--- config.mk ---
export PLATFORM = asap7
export DESIGN_NAME = uart_core_param
export DESIGN_NICKNAME = d
export VERILOG_FILES = /design/src/rtl/uart_core_param.sv
export SDC_FILE = /design/constraint.sdc
export NUM_CORES = 1
export LEC_CHECK = 0
export BUFFER_PORTS_ARGS = -buffer_cell BUFx2_ASAP7_75t_R
export CORE_MARGIN = 2.5
export CORE_UTILIZATION = 60
export CORNER = BC
export CTS_CLUSTER_DIAMETER = 5
export DETAILED_ROUTE_END_ITERATION = 8
export PLACE_DENSITY = 0.82
export SETUP_SLACK_MARGIN = 2.0
export SYNTH_ARGS = -nofsm -noshare
export SYNTH_HDL_FRONTEND = slang
export SYNTH_SLANG_ARGS = --single-unit
--- constraint.sdc ---
# times in ps, capacitances in fF
create_clock -name clk -period 303 [get_ports clk]
set_input_delay 30.3 -clock clk [delete_from_list [all_inputs] [get_ports clk]]
set_output_delay 30.3 -clock clk [all_outputs]
set_load 2 [all_outputs]
--- src/rtl/uart_core_param.sv ---
// Full-duplex UART on the system clock: a TX path with valid/ready intake and
// a 16x-oversampled RX path with start-bit validation, parity and framing flags.
//
// Handshake: a word is taken on any rising clk edge where tx_valid && tx_ready.
// tx_ready is high exactly while the transmitter is idle, and tx_data is only
// sampled on that edge. rx_valid is a one-cycle strobe with no back-pressure.
module uart_core_param #(
  parameter int CLK_DIV   = 27,
  parameter int DATA_BITS = 8,
  parameter int PARITY    = 0,
  parameter int STOP_BITS = 1
) (
  input  logic                 clk,
  input  logic                 reset,
  input  logic                 tx_valid,
  input  logic [DATA_BITS-1:0] tx_data,
  output logic                 tx_ready,
  output logic                 tx_out,
  input  logic                 rx_in,
  output logic [DATA_BITS-1:0] rx_data,
  output logic                 rx_valid,
  output logic                 rx_parity_err,
  output logic                 rx_frame_err,
  output logic [2:0]           tx_state_dbg,
  output logic [2:0]           rx_state_dbg
);
  localparam int BIT_CLKS = 16 * CLK_DIV;
  localparam int CW = $clog2(BIT_CLKS);
  localparam int DW = (CLK_DIV > 1) ? $clog2(CLK_DIV) : 1;
  localparam logic ODD = (PARITY == 2);
  localparam logic [2:0] LAST_DATA = 3'(DATA_BITS - 1);
  localparam logic [2:0] LAST_STOP = 3'(STOP_BITS - 1);

  // ---------------------------------------------------------------- TX path
  typedef enum logic [2:0] {TX_IDLE, TX_START, TX_DATA, TX_PAR, TX_STOP} tx_state_t;
  tx_state_t tx_state, tx_next;

  logic [CW-1:0]        tx_cnt;
  logic [2:0]           tx_idx;
  logic [DATA_BITS-1:0] tx_sh;
  logic                 tx_par;
  logic                 tx_bit_end;

  assign tx_bit_end   = (tx_cnt == CW'(BIT_CLKS - 1));
  assign tx_ready     = (tx_state == TX_IDLE);
  assign tx_state_dbg = tx_state;

  // TX state register
  always_ff @(posedge clk or negedge reset) begin
    if (!reset) tx_state <= TX_IDLE;
    else        tx_state <= tx_next;
  end

  // TX next state: leave a bit state only when its bit time has elapsed
  always_comb begin
    tx_next = tx_state;
    case (tx_state)
      TX_IDLE:  if (tx_valid) tx_next = TX_START;
      TX_START: if (tx_bit_end) tx_next = TX_DATA;
      TX_DATA:  if (tx_bit_end && tx_idx == LAST_DATA)
                  tx_next = (PARITY != 0) ? TX_PAR : TX_STOP;
      TX_PAR:   if (tx_bit_end) tx_next = TX_STOP;
      TX_STOP:  if (tx_bit_end && tx_idx == LAST_STOP) tx_next = TX_IDLE;
      default:  tx_next = TX_IDLE;
    endcase
  end

  // TX datapath: per-bit clock timer, bit index and outgoing shift register
  always_ff @(posedge clk or negedge reset) begin
    if (!reset) begin
      tx_cnt <= '0;
      tx_idx <= '0;
      tx_sh  <= '0;
      tx_par <= 1'b0;
    end else if (tx_state == TX_IDLE) begin
      tx_cnt <= '0;
      tx_idx <= '0;
      if (tx_valid) begin
        tx_sh  <= tx_data;
        tx_par <= (^tx_data) ^ ODD;
      end
    end else if (tx_bit_end) begin
      tx_cnt <= '0;
      if (tx_state == TX_DATA) begin
        tx_sh  <= tx_sh >> 1;
        tx_idx <= (tx_idx == LAST_DATA) ? 3'd0 : tx_idx + 3'd1;
      end else if (tx_state == TX_STOP) begin
        tx_idx <= tx_idx + 3'd1;
      end
    end else begin
      tx_cnt <= tx_cnt + CW'(1);
    end
  end

  // Line level for the bit currently on the wire
  always_comb begin
    tx_out = 1'b1;
    case (tx_state)
      TX_START: tx_out = 1'b0;
      TX_DATA:  tx_out = tx_sh[0];
      TX_PAR:   tx_out = tx_par;
      default:  tx_out = 1'b1;
    endcase
  end

  // ---------------------------------------------------------------- RX path
  typedef enum logic [2:0] {RX_IDLE, RX_START, RX_DATA, RX_PAR, RX_STOP,
                            RX_WAIT_HIGH} rx_state_t;
  rx_state_t rx_state, rx_next;

  logic                 rx_s1, rx_s2, rx_s3;
  logic [DW-1:0]        div_cnt;
  logic                 tick;
  logic [3:0]           rx_tcnt;
  logic [2:0]           rx_idx;
  logic [DATA_BITS-1:0] rx_sh;
  logic                 rx_perr;
  logic                 mid_bit;

  assign tick         = (div_cnt == DW'(CLK_DIV - 1));
  assign mid_bit      = tick && (rx_tcnt == 4'd15);
  assign rx_state_dbg = rx_state;

  // Two-flop synchroniser plus one stage of history for falling-edge detect
  always_ff @(posedge clk or negedge reset) begin
    if (!reset) begin
      rx_s1 <= 1'b1;
      rx_s2 <= 1'b1;
      rx_s3 <= 1'b1;
    end else begin
      rx_s1 <= rx_in;
      rx_s2 <= rx_s1;
      rx_s3 <= rx_s2;
    end
  end

  // Free-running oversample divider, one-cycle tick every CLK_DIV clocks
  always_ff @(posedge clk or negedge reset) begin
    if (!reset) div_cnt <= '0;
    else        div_cnt <= tick ? '0 : div_cnt + DW'(1);
  end

  // RX state register
  always_ff @(posedge clk or negedge reset) begin
    if (!reset) rx_state <= RX_IDLE;
    else        rx_state <= rx_next;
  end

  // RX next state: validate start at mid-start, then sample at every mid-bit
  always_comb begin
    rx_next = rx_state;
    case (rx_state)
      RX_IDLE:      if (rx_s3 && !rx_s2) rx_next = RX_START;
      RX_START:     if (tick) begin
                      if (rx_s2)                 rx_next = RX_IDLE;
                      else if (rx_tcnt == 4'd7)  rx_next = RX_DATA;
                    end
      RX_DATA:      if (mid_bit && rx_idx == LAST_DATA)
                      rx_next = (PARITY != 0) ? RX_PAR : RX_STOP;
      RX_PAR:       if (mid_bit) rx_next = RX_STOP;
      RX_STOP:      if (mid_bit) rx_next = rx_s2 ? RX_IDLE : RX_WAIT_HIGH;
      RX_WAIT_HIGH: if (rx_s2) rx_next = RX_IDLE;
      default:      rx_next = RX_IDLE;
    endcase
  end

  // RX datapath: tick counting, shift-in, parity check and result delivery
  always_ff @(posedge clk or negedge reset) begin
    if (!reset) begin
      rx_tcnt       <= '0;
      rx_idx        <= '0;
      rx_sh         <= '0;
      rx_perr       <= 1'b0;
      rx_data       <= '0;
      rx_valid      <= 1'b0;
      rx_parity_err <= 1'b0;
      rx_frame_err  <= 1'b0;
    end else begin
      rx_valid <= 1'b0;
      case (rx_state)
        RX_IDLE: begin
          rx_tcnt <= '0;
          rx_idx  <= '0;
          rx_perr <= 1'b0;
        end
        RX_START: if (tick) rx_tcnt <= (rx_tcnt == 4'd7) ? 4'd0 : rx_tcnt + 4'd1;
        RX_DATA: if (tick) begin
          rx_tcnt <= rx_tcnt + 4'd1;
          if (mid_bit) begin
            rx_sh  <= {rx_s2, rx_sh[DATA_BITS-1:1]};
            rx_idx <= rx_idx + 3'd1;
          end
        end
        RX_PAR: if (tick) begin
          rx_tcnt <= rx_tcnt + 4'd1;
          if (mid_bit) rx_perr <= rx_s2 ^ (^rx_sh) ^ ODD;
        end
        RX_STOP: if (mid_bit) begin
          // Data is delivered even when a flag is raised
          rx_data       <= rx_sh;
          rx_parity_err <= rx_perr;
          rx_frame_err  <= !rx_s2;
          rx_valid      <= 1'b1;
        end else if (tick) begin
          rx_tcnt <= rx_tcnt + 4'd1;
        end
        default: ;
      endcase
    end
  end
endmodule

### Word level (Yosys, flattened, before mapping)

Cells that the tools add are included.

* register bits: 62
* latch bits: 0
* memory bits (writable): 0
* memory bits (read-only): 0
* word-level logic and storage cells: 125
* memories: 0

* $add $sub $neg: 5
* $mul: 0
* divide/modulo/power cells: 0
* magnitude comparators: 0
* equality and inequality tests: 31
* shifts and indexed selects: 0
* mux-type cells: 42
* bitwise logic cells: 1
* reductions and logical operators: 28

Operator list (count)
* two-way mux 3 bit: 21
* two-way mux 8 bit: 4
* != test 2 bit, second input constant: 15
* two-way mux 9 bit: 2
* case mux 3 bit (6 select lines): 1
* two-way mux 4 bit: 4
* case mux 4 bit (4 select lines): 1
* parity 8 bit: 2
* equality test 3 bit, second input constant: 5
* case mux 3 bit (5 select lines): 1
* AND reduction 3 bit: 5
* equality test 3 x 2 -> 1 bit, second input constant: 4
* adder 9 x 1 -> 9 bit, second input constant: 1
* equality test 9 bit, second input constant: 1
* logical NOT 3 bit: 3
* nonzero test 2 bit: 4
* AND reduction 7 bit: 1
* adder 3 x 1 -> 3 bit, second input constant: 2
* equality test 3 x 1 -> 1 bit, second input constant: 2
* case mux 3 bit (2 select lines): 1
* AND reduction 2 bit: 3
* adder 5 x 1 -> 5 bit, second input constant: 1
* equality test 5 bit, second input constant: 1
* logical AND 1 bit: 5
* other kinds (14): 17

### Longest topological paths before layout

Gate-level depths: netlist of run 1.

* depth after elaboration: 5
* gate-level depth with buffers: 11

### Least setup slack after synthesis of run 1

Ideal clock, no wire load.

* path type: register to register
* start: reg rx_tcnt[0]
* end: reg rx_idx[1]
* data arrival time: 211.7 ps
* setup slack: 76.5 ps
* cell stages (with the launch flop): 8
* path buffers: 2
* period minus slack after synthesis: 226.5 ps
* path through: DFFASRHQNx1 -> OR4x1 -> OR5x1 -> BUFx6f -> OR3x2 -> BUFx6f -> OAI21x1 -> AND3x2

* longest elaborated chain between the ends: 4

Ends and longest elaborated chain
* from (decl): line 114 `logic [3:0] rx_tcnt;`
* from (signal assigned): line 186 `RX_START: if (tick) rx_tcnt <= (rx_tcnt == 4'd7) ? 4'd0 : rx_tcnt + 4'd1;`
* from (signal assigned): line 188 `rx_tcnt <= rx_tcnt + 4'd1;`
* from (signal assigned): line 195 `rx_tcnt <= rx_tcnt + 4'd1;`
* equality test 4 bit: line 121 `assign mid_bit = tick && (rx_tcnt == 4'd15);`
* logical AND 1 bit: line 121
* != test 2 bit (no line)
* AND reduction 3 bit (no line)
* to (signal assigned): line 191 `rx_idx <= rx_idx + 3'd1;`
* to (decl): line 115 `logic [2:0] rx_idx;`

No other way between the ends.
A chain may end at the register's enable or synchronous reset.

### Final worst setup path of run 1

* start: reg tx_cnt[0]
* end: reg tx_sh[5]

* longest elaborated chain between the ends: 3

Ends and longest elaborated chain
* from (decl): line 38 `logic [CW-1:0] tx_cnt;`
* from (signal assigned): line 91 `tx_cnt <= tx_cnt + CW'(1);`
* equality test 9 bit: line 44 `assign tx_bit_end = (tx_cnt == CW'(BIT_CLKS - 1));`
* nonzero test 2 bit (no line)
* AND reduction 3 bit (no line)
* to (signal assigned): line 79 `tx_sh <= tx_data;`
* to (signal assigned): line 85 `tx_sh <= tx_sh >> 1;`
* to (decl): line 40 `logic [DATA_BITS-1:0] tx_sh;`

No other way between the ends.

==> results of run 1 <==
-- kinds of logic after synthesis --
kind of cell,Yosys count,synth area share [%]
adder cells (fa/ha/maj),2,0.524
AO/OA/AOI/OAI,80,17.4
other,1,0.0873
buffers and inverters,49,6.08
flip-flops,62,46.9
XOR/XNOR,21,6.72
AND/OR/NAND/NOR,123,22.3
-- routing by layer --
metal | share of wire (%) | routed length, microns | global-route usage, % | vias up
M5 | 3.3 | 27 | 1.75 | 0
M1 | - | - | - | 1262
M2 | 38 | 305 | 11.6 | 1808
M3 | 49 | 395 | 9.83 | 167
M6 | 0 | 0 | 0 | 0
M7 | 0 | 0 | 0 | -
M4 | 9.8 | 79 | 2.30 | 24
-- layout make-up --
class / count / area (sq um)
sequential: 62 / 23.5
timing repair buffer: 35 / 2.58
clock inverter: 3 / 0.262
tap: 66 / 1.92
fill: 400 / 23.1
multi-input combinational: 226 / 23.5
clock buffer: 13 / 1.53
inverter: 36 / 1.71
tie: 62 / 2.71
-- critical path: stages (launching register included) --
cell and delay (ps):
DFFASRHQNx1 56, OR4x1 44, OR5x1 64, OA21x2 44
NAND2x1 15, OA21x2 17
-- registers in the layout, summed over array words and instances, names as in the netlist --
signal	count
tx_sh	8
tx_par	1
rx_s2	1
rx_parity_err	1
rx_data	8
rx_valid	1
rx_perr	1
rx_s3	1
rx_sh	8
tx_state_dbg	3
rx_state_dbg	3
rx_frame_err	1
rx_tcnt	4
tx_cnt	9
rx_idx	3
tx_idx	3
div_cnt	5
rx_s1	1
-- layout by cell type, fill, tap and decap left out --
cell,n
BUFx2,42
AOI22x1,1
AO32x1,2
MAJx2,2
NOR3x1,1
BUFx12,3
OR5x1,2
OR2x2,8
AND4x1,4
INVx1,31
AND3x1,16
TIEHIx1,62
DFFASRHQNx1,62
AND5x1,2
OA31x2,1
OA211x2,1
INVx4,5
BUFx8,1
OAI22x1,1
AO22x1,2
AO221x1,2
OR3x1,15
XNOR2x2,16
OA21x2,22
XOR2x2,5
NAND2x1,22
BUFx3,2
OR3x2,2
NOR2x1,14
AND2x2,27
OR4x1,9
AND3x2,1
AOI21x1,20
INVx2,3
OAI21x1,9
AO21x1,19
-- through the flow --
stage	setup slack, ps	util [%]	std cells
2_1_floorplan	76.5	-	399
4_1_cts	49.7	71.4	503
5_1_grt	37.0	71.4	503
6_report	47.0	71.4	503
3_3_place_gp	57.6	68.9	484
3_5_place_dp	53.3	68.9	484
-- power groups by stage --
stage	Sequential (mW)	Combinational, mW	Clock, mW
floorplan	0.312	0.150	0
global placement	0.318	0.165	0
detailed placement	0.318	0.168	0
CTS	0.312	0.169	0.248
global route	0.314	0.178	0.259
finish	0.312	0.169	0.244
-- path summary, 6_finish.rpt --
path	startpoint	endpoint	slack, ps	cells past startpoint
max reg2reg	tx_cnt[0]	tx_sh[5]	47	5
max in group asynchronous	reset	tx_state_dbg[1]	223	3
min in group clk	rx_in	rx_s1	6	3
min reg2reg	rx_s1	rx_s2	28	1
min	reset	rx_data[6]	4	2
max	tx_cnt[0]	tx_sh[5]	47	5
==> metrics.yaml, run 1 <==
status:
  status: "finished, final reports clean"
setup_path:
  cp.required_ps: 336
  arrival_ps: 289
  critPathMaxFanout: 16
  criticalPathCategory: "flop to flop"
  cp-start-kind: "flop"
  endpoint_kind: "flop"
pwr:
  ir_worst_vdd_mv: 3.37
  finalPower_mw: 0.725
  p_per_area_nw_per_um2: 12600
  seqPwrFrac_pct: 43.0
  clkPwrFrac_pct: 33.7
  net-switching-power_mw: 0.234
  pwr-share-comb_pct: 23.3
  intPower_mw: 0.490
  p_sw_share_pct: 32.4
  p_leak_nw: 30.0
yosys:
  ys.flop_type: "DFFASRHQNx1"
  ys.warnings.count: 1
  syn_inst: 338
  netlist-cell-type-count: 35
  synth_top_cell_area_share_pct: 46.9
  synth_common_cells: "62 x DFFASRHQNx1, 31 x INVx1, 27 x AND2x2"
  avgSynthCellArea_sq_um: 0.148
  synth_top_area_cell: "DFFASRHQNx1"
  synth.cell_area_sq_um: 50.1
  async_reset_ff_share_pct: 100
  synth-seq-cells: 62
  synth_most_common_cell: "DFFASRHQNx1"
  yosysSeqAreaShare_pct: 46.9
  synth_area_leaders: "DFFASRHQNx1 47%, XNOR2x2 5.1%, AND2x2 4.7%"
sta:
  fin_crit_sh_pct: 84.5
  skew_ps: 3.71
  rsz0062_at_grt: "false"
  min_period_ps: 256
  setup_viol: 0
  hold_slack_ps: 4.26
  maxSlewHeadroom_pct: 62.1
  fin_tns_setup_ps: 0
  hold_violations: 0
  worst_pin_slew_ps: 121
  fmax_mhz: 3910
  drv_slew: 0
cts:
  cts_resized: 0
  cts_tree: "done"
  cts_root_buf: "BUFx2"
  postCtsSetupBuffers: 0
  clk_pin_slew_ps: 25
  clk_latency_ps: 46
  h-tree-depth: 3
  cts.path.max_buffers: 2
  cts_hold_buf: 3
  cts_buffers: 9
  cts_sinks: 62
final_layout:
  nets: 444
  design_area_sq_um: 57.7
  layout-drive-gt1-share_pct: 32.3
  diodes: 0
  areaGrowthSynthToFinish_pct: 15.2
routing:
  num_vias: 3261
  via_per_inst: 6.48
  route.detailed.drc: 0
  routedWlPerCell_microns: 1.60
  drtIter0Drc: 140
  routed_wl_microns: 807
  postRouteAntennaNets: 0
  first_pass_iters: 5
global_routing:
  grt_max_degree: 33
  grt_pass1_wl_mm: 1.38
  grt.total_usage_pct: 5.19
  overflow: 0
  grt_pass1_vias: 3038
hold_path:
  hold_path_class: "input pin to asynchronous set/reset pin"
floorplanning:
  core_sq_um: 80.8
  initial_core_util_pct: 62.0
  io_pins: 31
  die-area_sq_um: 200
  die_x_microns: 14.1
  row_count: 33
  dieHeight_microns: 14.1
place:
  gp_congestion: 0.544
  hpwl_microns: 605
  place_area_sq_um: 55.7
  port_buffers: 30
run:
  cap_violations: 0
No activity file was read; power rests on OpenSTA's default activity.
==> run 2: changes to the inputs <==
--- a/config.mk
+++ b/config.mk
@@ -7,11 +7,11 @@
 export LEC_CHECK = 0
 export BUFFER_PORTS_ARGS = -buffer_cell BUFx2_ASAP7_75t_R
 export CORE_MARGIN = 2.5
-export CORE_UTILIZATION = 60
+export CORE_UTILIZATION = 54
 export CORNER = BC
 export CTS_CLUSTER_DIAMETER = 5
 export DETAILED_ROUTE_END_ITERATION = 8
-export PLACE_DENSITY = 0.82
+export PLACE_DENSITY = 0.78
 export SETUP_SLACK_MARGIN = 2.0
 export SYNTH_ARGS = -nofsm -noshare
 export SYNTH_HDL_FRONTEND = slang
==> constraint.sdc (replaced) <==
# times in ps, capacitances in fF
create_clock -name clk -period 215 [get_ports clk]
set_input_delay 21.5 -clock clk [delete_from_list [all_inputs] [get_ports clk]]
set_output_delay 21.5 -clock clk [all_outputs]
set_load 2 [all_outputs]
==> metrics.yaml, run 2 (same netlist as run 1, synthesis figures left out) <==
setup_path:
  critPathMaxFanout: 12
  endpoint_kind: "flop"
  cp.required_ps: 246
  cp-start-kind: "flop"
  arrival_ps: 242
  cp_top_family: "simple AND/OR/NAND/NOR gates"
  critical_path.startpoint: "rx_tcnt[2]"
  rr_startpoint: "rx_tcnt[2]"
  cp_cell_sequence: "OR4x1 > OR5x1 > OR3x2 > AND2x4 > AOI21x1"
  worst_path_largest_cell_delay_ps: 52
  criticalPathCategory: "flop to flop"
  path_buf_inv: 0
  crit_slowest_cell: "DFFASRHQNx1"
sta:
  maxSlewHeadroom_pct: 65.7
  fin_crit_sh_pct: 98.1
  rsz0062_at_grt: "true"
  min_period_ps: 211
  drv_slew: 0
  fmax_mhz: 4740
  setup_viol: 0
  hold_slack_ps: 3.47
  skew_ps: 4.15
  fin_ws_ps: 4.03
  hold_violations: 0
  worst_pin_slew_ps: 110
hold_path:
  hold_path_class: "input pin to flop"
  hp-start: "tx_data[7]"
global_routing:
  grt_pass1_vias: 3141
  grt_max_degree: 32
  grt_pass1_wl_mm: 1.45
  grt.total_usage_pct: 5.09
  overflow: 0
floorplanning:
  io_pins: 31
  die-area_sq_um: 214
  initial_core_util_pct: 57.1
  row_count: 34
  core_sq_um: 87.7
  die_x_microns: 14.6
  dieHeight_microns: 14.6
routing:
  m3_wirelength_microns: 420
  dr_wl_m4_microns: 79
  m2Wirelength_microns: 338
  num_vias: 3371
  drtIter0Drc: 94
  route.detailed.drc: 0
  via_per_inst: 6.29
  first_pass_iters: 3
  routed_wl_microns: 851
  postRouteAntennaNets: 0
  routedWlPerCell_microns: 1.59
place:
  place_ws_ps: 5.77
  hpwl_microns: 650
  port_buffers: 30
  gp_congestion: 0.521
final_layout:
  layout-drive-gt1-share_pct: 37.2
  areaGrowthSynthToFinish_pct: 21.6
  layout_common_cells: "62 x DFFASRHQNx1, 62 x TIEHIx1, 46 x BUFx2"
  largest-register: "tx_cnt"
  largest_register_ffs: 9
  diodes: 0
  nets: 476
pwr:
  p_per_area_nw_per_um2: 16800
  p_leak_nw: 34.3
  ir_worst_vdd_mv: 4.96
cts:
  clk_pin_slew_ps: 23
  cts_tree: "done"
  cts.path.max_buffers: 2
  cts_buffers: 9
  cts_sinks: 62
  clk_latency_ps: 44
  h-tree-depth: 3
  cts_root_buf: "BUFx2"
run:
  cap_violations: 0
status:
  status: "finished, final reports clean"
-- run 2: area by class of cell --
cell class	count	area, sq um
Clock inverter	2	0.160
Tap cell	68	1.98
Multi-Input combinational cell	226	24.2
Inverter	36	1.74
Fill cell	447	26.8
Clock buffer	13	1.37
Sequential cell	62	23.5
Tie cell	62	2.71
Timing Repair Buffer	67	5.34
-- run 2: layer usage --
layer | vias up | GRT usage (%) | part of all wire (%)
M1 | 1325 | - | -
M2 | 1858 | 11.5 | 40
M3 | 171 | 10.0 | 49
M4 | 17 | 1.99 | 9.3
M5 | 0 | 1.35 | 1.5
M6 | 0 | 0 | 0
M7 | - | 0 | 0
-- run 2: through the flow --
stage	power [mW]	cell area [sq um]	util [%]	setup TNS, ps	instances
6_report	1.02	61.0	69.5	0	536
2_1_floorplan	0.654	53.5	-	-33.7	399
4_1_cts	1.02	60.3	68.7	0	529
3_3_place_gp	0.715	58.5	66.6	0	510
3_5_place_dp	0.720	58.5	66.6	0	510
5_1_grt	1.06	61.0	69.5	-1.65	536
-- run 2: tightest hold or removal path: stages --
cell	delay [ps]
BUFx2	13
NAND2x1	9
NOR2x1	6
AO21x1	12
-- run 2: what timing repair did --
action,in CTS,in global routing
pin swaps,0,1
resized for setup,0,2
endpoints found under the setup margin,1,17
hold buffers,5,1
setup buffers,0,6
endpoints found under the hold margin,27,3
-- run 2: path summary, 6_finish.rpt --
path	endpoint	slack (ps)	cells past startpoint
hold reg to reg	rx_s2	31	1
hold / removal	tx_sh[7]	3	4
min in group asynchronous	rx_valid	10	3
setup / recovery	rx_data[4]	4	5
setup reg to reg	rx_data[4]	4	5
max in group asynchronous	tx_sh[1]	133	4
-- run 2: power breakdown --
part	internal (mW)	leakage (nW)	switching, mW
combinational	0.165	26.4	0.131
clock	0.150	1.16	0.155
sequential	0.379	6.72	0.0431
==> run 3: changes to the inputs <==
--- a/config.mk
+++ b/config.mk
@@ -7,11 +7,10 @@
 export LEC_CHECK = 0
 export BUFFER_PORTS_ARGS = -buffer_cell BUFx2_ASAP7_75t_R
 export CORE_MARGIN = 2.5
-export CORE_UTILIZATION = 54
+export CORE_UTILIZATION = 25
 export CORNER = BC
 export CTS_CLUSTER_DIAMETER = 5
 export DETAILED_ROUTE_END_ITERATION = 8
-export PLACE_DENSITY = 0.78
 export SETUP_SLACK_MARGIN = 2.0
 export SYNTH_ARGS = -nofsm -noshare
 export SYNTH_HDL_FRONTEND = slang
==> metrics.yaml, run 3 (same netlist as run 1, synthesis figures left out) <==
floorplanning:
  die_x_microns: 19.2
  die-area_sq_um: 367
  dieHeight_microns: 19.2
  row_count: 51
  initial_core_util_pct: 25.8
  io_pins: 31
  core_sq_um: 194
sta:
  fin_ws_ps: 4.71
  fin_crit_sh_pct: 97.8
  fin_tns_setup_ps: 0
  skew_ps: 3.18
  setup_viol: 0
  min_period_ps: 210
  worst_pin_slew_ps: 63.5
  maxSlewHeadroom_pct: 80.2
  hold_violations: 0
  hold_slack_ps: 3.09
  fmax_mhz: 4760
  drv_slew: 0
  rsz0062_at_grt: "true"
pwr:
  seqPwrFrac_pct: 41.0
  p_leak_nw: 34.2
  ir_worst_vdd_mv: 4.45
  p_per_area_nw_per_um2: 16800
  intPower_mw: 0.687
  net-switching-power_mw: 0.352
  p_sw_share_pct: 33.8
  clkPwrFrac_pct: 31.5
  pwr-share-comb_pct: 27.5
setup_path:
  cp_cell_sequence: "OR4x1 > OR5x1 > BUFx6f > OR3x1 > MAJx2 > OA21x2"
  cp-start-kind: "flop"
  critPathMaxFanout: 12
  endpoint_kind: "flop"
  criticalPathCategory: "flop to flop"
  worst_path_largest_cell_delay_ps: 51
  crit_slowest_cell: "DFFASRHQNx1"
  cp.required_ps: 258
  arrival_ps: 253
routing:
  via_per_inst: 5.92
  routed_wl_microns: 920
  drtIter0Drc: 60
  route.detailed.drc: 0
  num_vias: 3359
  routedWlPerCell_microns: 1.62
  first_pass_iters: 2
  postRouteAntennaNets: 0
cts:
  cts_buffers: 9
  h-tree-depth: 3
  cts_tree: "done"
  cts_sinks: 62
  clk_latency_ps: 46
  clk_pin_slew_ps: 17
  cts.path.max_buffers: 2
  cts_root_buf: "BUFx4"
final_layout:
  nets: 472
  largest-register: "tx_cnt"
  areaGrowthSynthToFinish_pct: 23.4
  n_fill_cell: 876
  layout-drive-gt1-share_pct: 36.8
  layout_common_cells: "62 x DFFASRHQNx1, 62 x TIEHIx1, 36 x BUFx2"
  diodes: 0
  largest_register_ffs: 9
global_routing:
  grt_max_degree: 28
  overflow: 0
  grt.total_usage_pct: 3.11
  grt_pass1_wl_mm: 1.50
  grt_pass1_vias: 3126
place:
  place_ws_ps: 4.10
  port_buffers: 30
  hpwl_microns: 689
  gp_congestion: 0.521
status:
  status: "finished, final reports clean"
run:
  cap_violations: 0
hold_path:
  hold_path_class: "input pin to flop"
==> run 3: cell types whose count changed in the layout (fill, tap and decap cells not counted), sizes merged <==
cell / previous run / this run
OA21: 22 / 23
INV: 38 / 42
BUF: 80 / 72
==> run 3: stage by stage <==
| stage | utilization (%) | power [mW] | std cells | area (sq um) |
|---|---|---|---|---|
| 2_1_floorplan | - | 0.654 | 399 | 53.5 |
| 3_3_place_gp | 30.6 | 0.708 | 543 | 59.4 |
| 3_5_place_dp | 30.6 | 0.712 | 543 | 59.4 |
| 4_1_cts | 31.6 | 1.04 | 564 | 61.4 |
| 5_1_grt | 31.9 | 1.08 | 567 | 61.8 |
| 6_report | 31.9 | 1.04 | 567 | 61.8 |
==> run 3: critical path: cells and delay by family, from the launching register on <==
| kind | cells | cell delay (ps) |
|---|---|---|
| and+or+nand+nor | 3 | 97 |
| adders and majority gates | 1 | 20 |
| DFF | 1 | 51 |
| AOI/OAI and AO/OA | 1 | 16 |
| buffers and inverters | 1 | 21 |
==> run 3: worst paths after layout <==
kind                            startpoint          to  slack (ps)  cells after the start
worst max-delay path             tx_cnt[2]   tx_idx[2]           5                      6
worst min-delay path            tx_data[7]    tx_sh[7]           3                      4
worst max register to register   tx_cnt[2]   tx_idx[2]           5                      6
worst min register to register       rx_s1       rx_s2          31                      1
max in group asynchronous            reset       rx_s2         184                      3
min in group asynchronous            reset  rx_tcnt[2]           4                      3
==> run 3: what timing repair did <==
action / CTS / global route
setup buffers: 0 / 2
pin swaps: 0 / 2
gates cloned: 0 / 1
hold buffers: 6 / 0
hold endpoints to repair: 13 / 0
resized for setup: 0 / 4
endpoints found under the setup margin: 1 / 17
==> run 3: power by group through the flow <==
stage / Sequential, mW / Clock (mW) / Combinational [mW]
6_report: 0.426 / 0.327 / 0.286
5_1_grt: 0.430 / 0.348 / 0.301
4_1_cts: 0.427 / 0.336 / 0.279
3_5_place_dp: 0.435 / 0 / 0.276
3_3_place_gp: 0.435 / 0 / 0.274
2_1_floorplan: 0.440 / 0 / 0.214
==> run 3: area by class of cell <==
type / count / area [sq um] / share of cell area (%)
multi-input combinational: 227 / 24.3 / 39.2
tap: 102 / 2.97 / 4.81
clock buffer: 10 / 1.15 / 1.86
tie: 62 / 2.71 / 4.39
inverter: 36 / 1.74 / 2.81
timing repair buffer: 62 / 4.96 / 8.02
sequential: 62 / 23.5 / 38.0
clock inverter: 6 / 0.525 / 0.849
==> run 3: routing by layer <==
layer,track usage [%],vias to the layer above,wire length (microns)
M1,-,1320,-
M2,7.08,1887,393
M3,5.68,139,432
M4,1.82,13,83
M5,0.676,0,11
M6,0,0,0
M7,0,-,0
